### src/rtl/acortex_st_upsizer_16to32.sv
// acortex_st_upsizer_16to32
//   Avalon-ST adapter that packs a 16-bit audio sample stream into 32-bit
//   words for the limbus_sys fabric. The first beat of each pair lands in the
//   upper half of the output word. Packet framing (sop/eop/empty) is kept.
//
// Ports
//   clk, reset_n            clock, asynchronous active-low reset
//   in_ready                sink ready (depends only on output register state)
//   in_valid                sink beat valid
//   in_data[15:0]           sink data, [15:8] is the first symbol
//   in_startofpacket        first beat of a packet
//   in_endofpacket          last beat of a packet
//   in_empty                empty symbols in the last beat (used only with eop)
//   out_ready               source backpressure
//   out_valid               source word valid
//   out_data[31:0]          packed word, [31:16] first beat, [15:0] second beat
//   out_startofpacket       word holds the packet's first beat
//   out_endofpacket         word holds the packet's last beat
//   out_empty[1:0]          empty symbols in the last word
//   err_orphan              one-cycle pulse: held half-word dropped because a
//                           new sop arrived before the previous packet's eop
module acortex_st_upsizer_16to32 (
  input  logic        clk,
  input  logic        reset_n,
  output logic        in_ready,
  input  logic        in_valid,
  input  logic [15:0] in_data,
  input  logic        in_startofpacket,
  input  logic        in_endofpacket,
  input  logic        in_empty,
  input  logic        out_ready,
  output logic        out_valid,
  output logic [31:0] out_data,
  output logic        out_startofpacket,
  output logic        out_endofpacket,
  output logic [1:0]  out_empty,
  output logic        err_orphan
);

  typedef enum logic {
    PH_HI = 1'b0,  // waiting for the upper half of a word
    PH_LO = 1'b1   // upper half held, waiting for the lower half
  } phase_t;

  phase_t      phase;
  phase_t      phase_nxt;
  logic [15:0] hold_data;
  logic        hold_sop;

  logic        accept;
  logic        produce;
  logic        store;
  logic        orphan;
  logic [31:0] word_data;
  logic        word_sop;
  logic        word_eop;
  logic [1:0]  word_empty;

  // The output register can take a new word whenever it is empty or being
  // drained; every accepted beat therefore has a free output slot.
  assign in_ready = ~out_valid | out_ready;
  assign accept   = in_valid & in_ready;

  always_comb begin
    phase_nxt  = phase;
    produce    = 1'b0;
    store      = 1'b0;
    orphan     = 1'b0;
    word_data  = 32'h0000_0000;
    word_sop   = 1'b0;
    word_eop   = 1'b0;
    word_empty = 2'd0;
    if (accept) begin
      // A sop while a half is held restarts packing: the held half is dropped.
      if ((phase == PH_HI) || in_startofpacket) begin
        orphan = (phase == PH_LO);
        if (in_endofpacket) begin
          // Lone last beat: pad the lower half and count it as empty.
          produce    = 1'b1;
          word_data  = {in_data, 16'h0000};
          word_sop   = in_startofpacket;
          word_eop   = 1'b1;
          word_empty = 2'd2 + {1'b0, in_empty};
          phase_nxt  = PH_HI;
        end else begin
          store     = 1'b1;
          phase_nxt = PH_LO;
        end
      end else begin
        produce    = 1'b1;
        word_data  = {hold_data, in_data};
        word_sop   = hold_sop;
        word_eop   = in_endofpacket;
        word_empty = in_endofpacket ? {1'b0, in_empty} : 2'd0;
        phase_nxt  = PH_HI;
      end
    end
  end

  always_ff @(posedge clk or negedge reset_n) begin
    if (!reset_n) begin
      phase             <= PH_HI;
      hold_data         <= 16'h0000;
      hold_sop          <= 1'b0;
      out_valid         <= 1'b0;
      out_data          <= 32'h0000_0000;
      out_startofpacket <= 1'b0;
      out_endofpacket   <= 1'b0;
      out_empty         <= 2'd0;
      err_orphan        <= 1'b0;
    end else begin
      err_orphan <= orphan;
      if (accept) begin
        phase <= phase_nxt;
      end
      if (store) begin
        hold_data <= in_data;
        hold_sop  <= in_startofpacket;
      end
      // Output stage: reload when free; valid drops if nothing was produced.
      if (in_ready) begin
        out_valid <= produce;
        if (produce) begin
          out_data          <= word_data;
          out_startofpacket <= word_sop;
          out_endofpacket   <= word_eop;
          out_empty         <= word_empty;
        end
      end
    end
  end

endmodule

### config.mk
export PLATFORM = asap7
export DESIGN_NAME = acortex_st_upsizer_16to32
export DESIGN_NICKNAME = d
export VERILOG_FILES = /design/src/rtl/acortex_st_upsizer_16to32.sv
export SDC_FILE = /design/constraint.sdc
export NUM_CORES = 1
export LEC_CHECK = 0
export ABC_CLOCK_PERIOD_IN_PS = 400
export BUFFER_PORTS_ARGS = -buffer_cell BUFx2_ASAP7_75t_R
export CAP_MARGIN = 20
export CORE_MARGIN = 1
export CORE_UTILIZATION = 40
export CORNER = WC
export DETAILED_ROUTE_END_ITERATION = 10
export GPL_ROUTABILITY_DRIVEN = 0
export MAX_ROUTING_LAYER = M5
export PLACE_DENSITY_LB_ADDON = 0.3
export RECOVER_POWER = 25
export SLEW_MARGIN = 25
export SYNTH_ARGS = -nofsm -noshare
export SYNTH_HDL_FRONTEND = slang
export SYNTH_SLANG_ARGS = --single-unit
### constraint.sdc
# times in ps, capacitances in fF
create_clock -name clk -period 400 [get_ports clk]
set_input_delay 20 -clock clk [delete_from_list [all_inputs] [get_ports clk]]
set_output_delay 20 -clock clk [all_outputs]
set_load 10 [all_outputs]
==> results of run 1 <==
critical path: stages, from the launching register on:
cell	delay [ps]
DFFASRHQNx1	115
OA21x2	47
BUFx3	44
OAI21x1	20
BUFx5	60
AO21x1	35
OA21x2	32
final cells by class:
type | count | area share, %
multi-input cells | 130 | 25.4
flip-flops and latches | 56 | 42.8
well taps | 72 | 4.23
tie cells | 56 | 4.94
repair buffers | 117 | 17.6
inverters | 41 | 3.62
clock buffers | 8 | 1.38
registers in the layout, indices dropped and copies added (netlist names):
register / cells
out_startofpacket: 1
out_empty: 2
out_data: 32
out_endofpacket: 1
hold_data: 16
hold_sop: 1
out_valid: 1
phase: 1
err_orphan: 1
what timing repair did:
action / in CTS / in global routing
hold buffers: 43 / 1
hold endpoints to repair: 96 / 1
resized for setup: 0 / 0
cell usage after synthesis (all sizes together), types with 2 or more instances:
| master | number | area share, % |
|---|---|---|
| AO21 | 49 | 11 |
| AO32 | 17 | 5.1 |
| BUF | 35 | 8.5 |
| DFFASRHQN | 56 | 54 |
| INV | 41 | 4.6 |
| NAND2 | 18 | 4.0 |
| NOR2 | 18 | 4.2 |
| OA21 | 20 | 5.2 |
| OAI21 | 2 | 0.60 |
power by group through the flow:
| stage | sequential, mW | combinational, mW | clock, mW |
|---|---|---|---|
| after global placement | 0.166 | 0.181 | 0 |
| after global routing | 0.164 | 0.194 | 0.0633 |
| after detailed placement | 0.166 | 0.182 | 0 |
| final | 0.163 | 0.187 | 0.0584 |
| after CTS | 0.163 | 0.189 | 0.0594 |
| after floorplan | 0.165 | 0.156 | 0 |
stage by stage:
stage          utilization (%)  std cells  setup WS (ps)
5_1_grt                   51.9        480           3.06
3_3_place_gp              47.7        426           35.7
6_report                  51.9        480           12.7
3_5_place_dp              48.2        428           29.3
4_1_cts                   52.2        479           17.1
2_1_floorplan                -        318           53.6
cell families after synthesis:
group	count (synthesis)	share of synthesized area (%)
buffers and inverters	76	13.1
other	1	0.112
AOI/OAI and AO/OA	91	23.4
DFF	56	54.5
and+or+nand+nor	39	8.90
layer usage:
metal  vias up  track usage (%)
M7           -                -
M2        1533             15.3
M3         180             14.9
M6           0                -
M1        1072                -
M5           0             2.71
M4          44             1.80
worst min path at each step:
stage                           from                  endpoint  slack (ps)  depth (start not counted)
after global routing      in_data[0]  hold_data[0]$_DFFE_PN0P_           1                          4
after detailed placement     reset_n   out_data[3]$_DFFE_PN0P_          34                          1
after global placement    in_data[0]  hold_data[0]$_DFFE_PN0P_          61                          2
final                     in_data[5]   out_data[5]$_DFFE_PN0P_           9                          4
after floorplan              reset_n      err_orphan$_DFF_PN0_          -8                          0
after CTS                   in_empty  out_empty[0]$_DFFE_PN0P_           4                          4
==> run metrics, run 1 <==
max-slew violation count=0; register bit total from synthesis=56; vias in the first global route=2,748; Combinational Power Share=45.8%; FFs w/ async S/R, synth=100%; M4 WL=70 µm; Worst-Margin Slew=approximately 160 ps; Netlist cell types=20; Setup Viol. Count Final=0; # diodes=0; multi-input logic area=12.6 µm²; starting density of the core=40.8%; most common cell after layout, fill and taps aside=BUFx2; first-pass GRT wire length=roughly 1.3 mm; CP Launch Point=out_valid$_DFFE_PN0P_; Nets=between 400 and 500; Final ANT Viol Nets=0; Post-CTS Setup Bufs=0; worst-skew pair later-pin latency=87 ps; clock share of power=roughly 14%; GRT overflow=0; status=complete, no violations; final hold viol count=0; Setup Skew=10.6 ps; post-route cell area=49.6 µm²; Max Used Layer=M5; R2R cell count=6; wl on M2=~290 µm; Internal=0.232 mW; CP Launch Type=flop; Area growth syn-to-layout=27.2%; Filler Cell Count=524; Pwr per Cell Area=about 8000 mW/mm²; die height=11.9 µm; pin count of the biggest net entering global routing=26; Critical Path End Type=flop; worst reg2reg path endpoint=out_data[17]$_DFFE_PN0P_; CTS Sinks=56; R2R setup slack=about 13 ps; Min Hold Slack=8.60 ps; share of cells above drive strength 1=39.7%; Mapped Area=39.0 µm²; CP required=459 ps; vias after detailed routing=2,829; IO Pins=62; Sequential Power Share=39.9%; Post-Syn Instances=263; FF/Latch Area=approximately 21 µm²; CTS tree=done; Detailed Place HPWL=539 µm; post-layout min period=around 390 ps; switching part of the total=a little over two fifths; Relative slew margins=51.0%; root buf cell=BUFx2; GRT Overall Usage=9.25%; yosys warns=1; MaxCap Viol Count=0; TNS Setup=0 ps; Worst Hold Class=primary input to flop; RSZ-0062 raised after global routing=false; register area share after synthesis=54.5%; Worst Setup EP=out_data[17]$_DFFE_PN0P_; DR DRC count=0; M3 WL=382 µm; Worst Setup Path Type=flop to flop; most frequent cells in the layout=BUFx2, DFFASRHQNx1, TIEHIx1; max frequency=2580 MHz; drt pass-1 iters=4; CORE AREA=between 90 and 100 µm²; syn avg cell area=0.148 µm²; Placed Instance Area=46.0 µm²; crit share post-route=approximately 97%; Reg-to-Reg Start=out_valid$_DFFE_PN0P_; routed vias/inst=~5.9; Crit path arrival time=between 400 and 500 ps; Max Root-Sink Buffers=2; Worst Path Max Fanout=25; Leakage=426 nW; overall power=about 0.4 mW; die area=141 µm²; row count=36; Port Buffers=61; Die W=~12 µm; switching power=0.175 mW; wirelength, routed=780 µm; VDD IR max=2.44 mV; # H-tree levels=2; Avg WL per Cell=1.63 µm; Starting DRT DRC Count=70; Num CTS Buffers=5; Worst-path clk slew=74 ps; Most used DFF post-synth=DFFASRHQNx1
No activity file was read; power rests on OpenSTA's default activity.
==> inputs of run 2 (changes only) <==
--- a/config.mk
+++ b/config.mk
@@ -5,9 +5,10 @@
 export SDC_FILE = /design/constraint.sdc
 export NUM_CORES = 1
 export LEC_CHECK = 0
+export ABC_AREA = 1
 export ABC_CLOCK_PERIOD_IN_PS = 400
 export BUFFER_PORTS_ARGS = -buffer_cell BUFx2_ASAP7_75t_R
-export CAP_MARGIN = 20
+export CAP_MARGIN = 10
 export CORE_MARGIN = 1
 export CORE_UTILIZATION = 40
 export CORNER = WC
==> run 2 against run 1 <==
Compared with the run above:
- final cell count is 24% higher
- clock power is 38% higher
- global-route usage increased by 0.40 points
- utilization decreased by 0.39 points
- largest cell class is now multi-input gates
- largest power group unchanged
==> run metrics, run 2 <==
Critical Path End Type=flop (unchanged); Final Util=51.5% (was 51.9%); # diodes=0 (unchanged); Area growth syn-to-layout=25.8% (was 27.2%); max reg flops=32 (unchanged); most flop-heavy register=out_data (unchanged); Setup Slack @ Placement=38.2 ps (was 29.3 ps); Port Buffers=61 (unchanged); die area=169 µm² (was 141 µm²); Final ANT Viol Nets=0 (unchanged); Sequential Power Share=35.2% (was 39.9%); worst-skew pair later-pin latency=86 ps (was 87 ps); CP required=458 ps (was 459 ps); RSZ-0062 raised after global routing=false (unchanged); Relative slew margins=21.7% (was 51.0%); switching part of the total=45.9% (was 43.0%); Crit path arrival time=437 ps (was 447 ps); Setup Skew=6.34 ps (was 10.6 ps); Netlist cell types=17 (was 20); MaxCap Viol Count=0 (unchanged); routed vias/inst=5.59 (was 5.89); most common cell after layout, fill and taps aside=BUFx2 (unchanged); Worst-path clk slew=45 ps (was 74 ps); Starting DRT DRC Count=44 (was 70); Num CTS Buffers=5 (unchanged); Worst Slack Setup Final=21.3 ps (was 12.7 ps); Pwr per Cell Area=7010 mW/mm² (was 8230 mW/mm²); row count=40 (was 36); Combinational Power Share=45.8% (about the same); register area share after synthesis=44.0% (was 54.5%); starting density of the core=41.0% (was 40.8%); TNS Setup=0 ps (unchanged); max-slew violation count=0 (unchanged); Leakage=510 nW (was 426 nW); register bit total from synthesis=56 (unchanged); status=complete, no violations (unchanged); # H-tree levels=2 (unchanged); FFs w/ async S/R, synth=100% (unchanged); Worst Hold Class=primary input to flop (unchanged); syn avg cell area=0.136 µm² (was 0.148 µm²); yosys warns=1 (unchanged); Post-Syn Instances=356 (was 263); Internal=0.230 mW (was 0.232 mW); CP Launch Type=flop (unchanged); Max Root-Sink Buffers=2 (unchanged); final hold viol count=0 (unchanged); post-layout min period=379 ps (was 387 ps); root buf cell=BUFx4 (was BUFx2); DR DRC count=0 (unchanged); die height=13.0 µm (was 11.9 µm); VDD IR max=2.97 mV (was 2.44 mV); max frequency=2640 MHz (was 2580 MHz); Avg WL per Cell=1.60 µm (was 1.63 µm); crit share post-route=94.7% (was 96.8%); vias in the first global route=3,296 (was 2,748); top cells by count, synth=OAI21x1, INVx1, NAND2x1 (was DFFASRHQNx1, INVx1, AO21x1); most frequent cells in the layout=BUFx2, OAI21x1, INVx1 (was BUFx2, DFFASRHQNx1, TIEHIx1); largest registers=out_data x32, hold_data x16, out_empty x2 (unchanged); drt pass-1 iters=3 (was 4); first-pass GRT wire length=1.60 mm (was 1.29 mm); CORE AREA=118 µm² (was 95.5 µm²); GRT Overall Usage=9.66% (was 9.25%); CTS Sinks=56 (unchanged); switching power=0.195 mW (was 0.175 mW); pin count of the biggest net entering global routing=39 (was 26); Die W=13.0 µm (was 11.9 µm); CTS tree=done (unchanged); vias after detailed routing=3,321 (was 2,829); wirelength, routed=951 µm (was 780 µm); synth top area cells=DFFASRHQNx1, OAI21x1, NAND2x1 (was DFFASRHQNx1, AO21x1, BUFx2); clock share of power=19.0% (was 14.3%); Mapped Area=48.3 µm² (was 39.0 µm²); Most used DFF post-synth=DFFASRHQNx1 (unchanged); share of Yosys cell area claimed by the top area cell type=44.0% (was 54.5%); area leader, netlist=DFFASRHQNx1 (unchanged); Worst-Margin Slew=251 ps (was 157 ps); Non-Filler Instances=594 (was 480); Setup Viol. Count Final=0 (unchanged); Detailed Place HPWL=676 µm (was 539 µm); Worst Setup Path Type=flop to flop (unchanged); IO Pins=62 (unchanged); Nets=536 (was 430); GRT overflow=0 (unchanged); top-count cell post-synth=OAI21x1 (was DFFASRHQNx1); share of cells above drive strength 1=25.5% (was 39.7%); placed insts=545 (was 428); Worst Path Max Fanout=36 (was 25)
==> run 2: cell types whose count changed in the layout (fill, tap and decap cells not counted), sizes merged, moves of 17 or more <==
cell	before	now
OAI21	2	90
INV	41	78
OA21	20	0
NAND2	18	69
NOR3	0	17
AO21	49	0
AO32	17	0
==> run 2: layer usage <==
layer | global-route usage (%) | vias up | routed length, µm
M2 | 17.9 | 1810 | 389
M7 | - | - | 0
M4 | 1.91 | 34 | 65
M3 | 14.3 | 143 | 460
M5 | 2.15 | 0 | 36
M1 | - | 1334 | -
M6 | - | 0 | 0
==> run 2: worst paths after layout <==
path / startpoint / to / slack, ps / depth (start not counted)
setup / recovery: out_valid$_DFFE_PN0P_ / out_data[23]$_DFFE_PN0P_ / 21 / 4
hold reg to reg: out_endofpacket$_DFFE_PN0P_ / out_endofpacket$_DFFE_PN0P_ / 85 / 1
max in group asynchronous: reset_n / out_data[15]$_DFFE_PN0P_ / 290 / 4
hold / removal: in_empty / out_empty[0]$_DFFE_PN0P_ / 8 / 5
setup reg to reg: out_valid$_DFFE_PN0P_ / out_data[23]$_DFFE_PN0P_ / 21 / 4
min in group asynchronous: reset_n / out_data[6]$_DFFE_PN0P_ / 17 / 4
==> run 2: critical path: stages (launching register included) <==
cell and delay [ps]:
DFFASRHQNx1 107, OAI21x1 57, BUFx5 98, OAI21x1 35, NAND2x1 27
==> run 2: kinds of logic (layout without fill, tap and decap cells) <==
logic type | after synthesis | count (layout) | synth area share (%)
other cells | 1 | 56 | 0.0906
simple gates | 107 | 107 | 22.3
compound gates | 92 | 92 | 22.2
buf+inv | 100 | 203 | 11.4
flops | 56 | 56 | 44.0
==> run 2: power by group through the flow <==
stage          sequential, mW  combinational [mW]  clock, mW
4_1_cts                 0.150               0.197     0.0820
3_5_place_dp            0.153               0.191          0
2_1_floorplan           0.152               0.159          0
6_report                0.150               0.195     0.0807
5_1_grt                 0.152               0.204     0.0855
3_3_place_gp            0.153               0.190          0
==> run 2: final cells by class <==
cell class	instances	area [µm²]
multi-input cells	199	21.5
clock buffers	8	1.09
inverters	78	3.44
well taps	80	2.33
repair buffers	117	8.65
fillers	692	57.1
flip-flops and latches	56	21.2
tie cells	56	2.45
==> run 2: timing repair <==
action                    CTS  global route
setup buffers               0             0
hold buffers               40             1
hold endpoints to repair   86             2
==> run 2: metrics by stage <==
| step | hold WS, ps | power (mW) | instance area (µm²) |
|---|---|---|---|
| 2_1_floorplan | -8.25 | 0.311 | 50.7 |
| 3_3_place_gp | 55.0 | 0.343 | 56.7 |
| 3_5_place_dp | 55.4 | 0.345 | 56.7 |
| 4_1_cts | 0.404 | 0.429 | 60.8 |
| 5_1_grt | 6.60 | 0.441 | 60.7 |
| 6_report | 7.81 | 0.426 | 60.7 |
==> inputs of run 3 (changes only) <==
--- a/config.mk
+++ b/config.mk
@@ -5,11 +5,11 @@
 export SDC_FILE = /design/constraint.sdc
 export NUM_CORES = 1
 export LEC_CHECK = 0
-export ABC_AREA = 1
 export ABC_CLOCK_PERIOD_IN_PS = 400
 export BUFFER_PORTS_ARGS = -buffer_cell BUFx2_ASAP7_75t_R
 export CAP_MARGIN = 10
-export CORE_MARGIN = 1
+export CELL_PAD_IN_SITES_DETAIL_PLACEMENT = 1
+export CELL_PAD_IN_SITES_GLOBAL_PLACEMENT = 1
 export CORE_UTILIZATION = 40
 export CORNER = WC
 export DETAILED_ROUTE_END_ITERATION = 10
==> run 3 against run 2 <==
Compared with the run above:
- the run now ends with max-slew violations unresolved
- routed wire length is 12% lower
- clock power is 27% lower
- final cell count is 19% lower
- worst hold slack worse by 2.8 ps
- combinational power is 3% lower
- fmax is 2.0% lower
- utilization is 0.86 points higher
- final area is 18% lower
- global-route usage is 0.29 points higher
- non-clock buffer count is 3 higher
==> run metrics, run 3 (same netlist as run 1, synthesis figures left out) <==
post-layout min period=387 ps (was 379 ps); Reg-to-Reg Start=out_valid$_DFFE_PN0P_ (unchanged); IO Pins=62 (unchanged); Starting DRT DRC Count=68 (was 44); Worst Path Max Fanout=34 (was 36); share of cells above drive strength 1=40.1% (was 25.5%); crit-path cells=OA21x2 -> OA211x2 -> BUFx6f -> NOR2x1 -> AO21x1 (was OAI21x1 -> BUFx5 -> OAI21x1 -> NAND2x1); Crit path arrival time=450 ps (was 437 ps); die height=11.9 µm (was 13.0 µm); clock share of power=14.3% (was 19.0%); GRT overflow=0 (unchanged); FF/Latch Area=21.2 µm² (unchanged); max frequency=2590 MHz (was 2640 MHz); crit share post-route=96.6% (was 94.7%); Avg WL per Cell=1.73 µm (was 1.60 µm); Setup Skew=11.1 ps (was 6.34 ps); routed vias/inst=5.78 (was 5.59); GRT Overall Usage=9.95% (was 9.66%); Worst Min Path Start=in_endofpacket (was in_empty); Min Hold Slack=4.98 ps (was 7.81 ps); Die W=11.9 µm (was 13.0 µm); CORE AREA=95.5 µm² (was 118 µm²); CP Launch Type=flop (unchanged); R2R setup slack=13 ps (was 21 ps); multi-input logic area=12.6 µm² (was 21.5 µm²); CTS tree=done (unchanged); # H-tree levels=2 (unchanged); Pwr per Cell Area=8240 mW/mm² (was 7010 mW/mm²); # diodes=0 (unchanged); Setup Viol. Count Final=0 (unchanged); CTS Sinks=56 (unchanged); Nets=433 (was 536); switching part of the total=42.9% (was 45.9%); post-route cell area=50.0 µm² (was 60.7 µm²); Worst Hold Class=primary input to flop (unchanged); status=finished with violations (was complete, no violations); largest registers=out_data x32, hold_data x16, out_empty x2 (unchanged); vias after detailed routing=2,794 (was 3,321); Sequential Power Share=39.5% (was 35.2%); most common cell after layout, fill and taps aside=BUFx2 (unchanged); most frequent cells in the layout=BUFx2, DFFASRHQNx1, TIEHIx1 (was BUFx2, OAI21x1, INVx1); Worst Setup Path Type=flop to flop (unchanged); pin count of the biggest net entering global routing=57 (was 39); Final ANT Viol Nets=0 (unchanged); worst reg2reg path endpoint=hold_data[1]$_DFFE_PN0P_ (was out_data[23]$_DFFE_PN0P_); Port Buffers=61 (unchanged); drt pass-1 iters=3 (unchanged); Num CTS Buffers=5 (unchanged); Leakage=438 nW (was 510 nW); Filler Cell Count=712 (was 692); first-pass GRT wire length=1.37 mm (was 1.60 mm); final hold viol count=0 (unchanged); most flop-heavy register=out_data (unchanged); worst-skew pair later-pin latency=89 ps (was 86 ps); TNS Setup=0 ps (unchanged); Relative slew margins=-17.4% (was 21.7%); CP required=464 ps (was 458 ps); starting density of the core=40.8% (was 41.0%); wirelength, routed=838 µm (was 951 µm); Critical Path End Type=flop (unchanged); MaxCap Viol Count=0 (unchanged); Internal=0.235 mW (was 0.230 mW); vias in the first global route=2,858 (was 3,296); switching power=0.177 mW (was 0.195 mW); root buf cell=BUFx2 (was BUFx4); Detailed Place HPWL=551 µm (was 676 µm); max reg flops=32 (unchanged); cell depth of the worst hold path=4 (was 5); Combinational Power Share=46.2% (was 45.8%); row count=36 (was 40); Max Root-Sink Buffers=2 (unchanged); Slowest cell on crit path=DFFASRHQNx1 (unchanged); max-slew violation count=57 (was 0); Max stage delay on crit path=117 ps (was 107 ps); Worst-Margin Slew=376 ps (was 251 ps); Worst-path clk slew=74 ps (was 45 ps); R2R cell count=5 (was 4); failing checks=max-slew violations; Hold Path Sink=out_endofpacket$_DFFE_PN0P_ (was out_empty[0]$_DFFE_PN0P_); RSZ-0062 raised after global routing=false (unchanged); Placed Instance Area=45.4 µm² (was 56.7 µm²); DR DRC count=0 (unchanged); die area=141 µm² (was 169 µm²); VDD IR max=2.13 mV (was 2.97 mV); Area growth syn-to-layout=28.4% (was 25.8%)
## run 3: cell count changes in the layout (fill, tap and decap cells not counted), sizes merged, moves of 3 or more
cell / delta
BUF: +3
NOR3: -17
OA21: +20
OAI21: -88
AO32: +17
INV: -37
AO21: +49
NAND2: -51
## run 3: repair_timing
| item | 4_1_cts | 5_1_grt |
|---|---|---|
| pin swaps | 0 | 0 |
| hold buffers | 48 | 1 |
| gates cloned | 0 | 0 |
| hold endpoints to repair | 98 | 2 |
| setup endpoints to repair | 13 | 3 |
| setup buffers | 3 | 0 |
## run 3: area by class of cell
cell class | instances | share of cell area (%)
multi-input cells | 130 | 25.1
tie cells | 56 | 4.90
flip-flops and latches | 56 | 42.4
inverters | 41 | 3.58
clock buffers | 8 | 1.37
repair buffers | 120 | 18.4
well taps | 72 | 4.20
## run 3: worst max-delay path by stage
stage,startpoint,slack [ps],end,depth (start not counted)
after global placement,out_valid$_DFFE_PN0P_,18,out_data[26]$_DFFE_PN0P_,4
after floorplan,out_valid$_DFFE_PN0P_,54,hold_data[10]$_DFFE_PN0P_,6
final,out_valid$_DFFE_PN0P_,13,hold_data[1]$_DFFE_PN0P_,5
after global routing,out_valid$_DFFE_PN0P_,2,hold_data[3]$_DFFE_PN0P_,5
after CTS,out_valid$_DFFE_PN0P_,12,out_data[16]$_DFFE_PN0P_,5
after detailed placement,out_valid$_DFFE_PN0P_,8,out_data[17]$_DFFE_PN0P_,4
## run 3: power groups by stage
stage	Clock, mW	Combinational [mW]	Sequential, mW
after detailed placement	0	0.182	0.167
after global placement	0	0.181	0.166
final	0.0588	0.190	0.163
after CTS	0.0601	0.192	0.163
after floorplan	0	0.156	0.165
after global routing	0.0628	0.198	0.165
## run 3: stage by stage
step / std cells / setup WS (ps) / utilization [%] / power, mW
after floorplan: 318 / 53.6 / - / 0.320
final: 483 / 13.4 / 52.4 / 0.412
after global routing: 483 / 2.43 / 52.4 / 0.426
after CTS: 482 / 11.6 / 52.4 / 0.415
after detailed placement: 423 / 7.51 / 47.5 / 0.348
after global placement: 423 / 18.3 / 47.5 / 0.347
## run 3: worst max-delay path, delay by kind of cell, from the launching register on
kind	cells	cell delay [ps]
AO/OA/AOI/OAI	3	162
buffers and inverters	1	53
flip-flops	1	117
AND/OR/NAND/NOR	1	23
## run 3: layer usage
layer / track usage, % / part of all wire [%] / routed length, µm / up-vias
M2: 16.5 / 39 / 323 / 1557
M5: 2.65 / 4.9 / 41 / 0
M3: 15.9 / 50 / 419 / 122
M1: - / - / - / 1078
M7: - / 0 / 0 / -
M6: - / 0 / 0 / 0
M4: 2.24 / 6.3 / 53 / 37
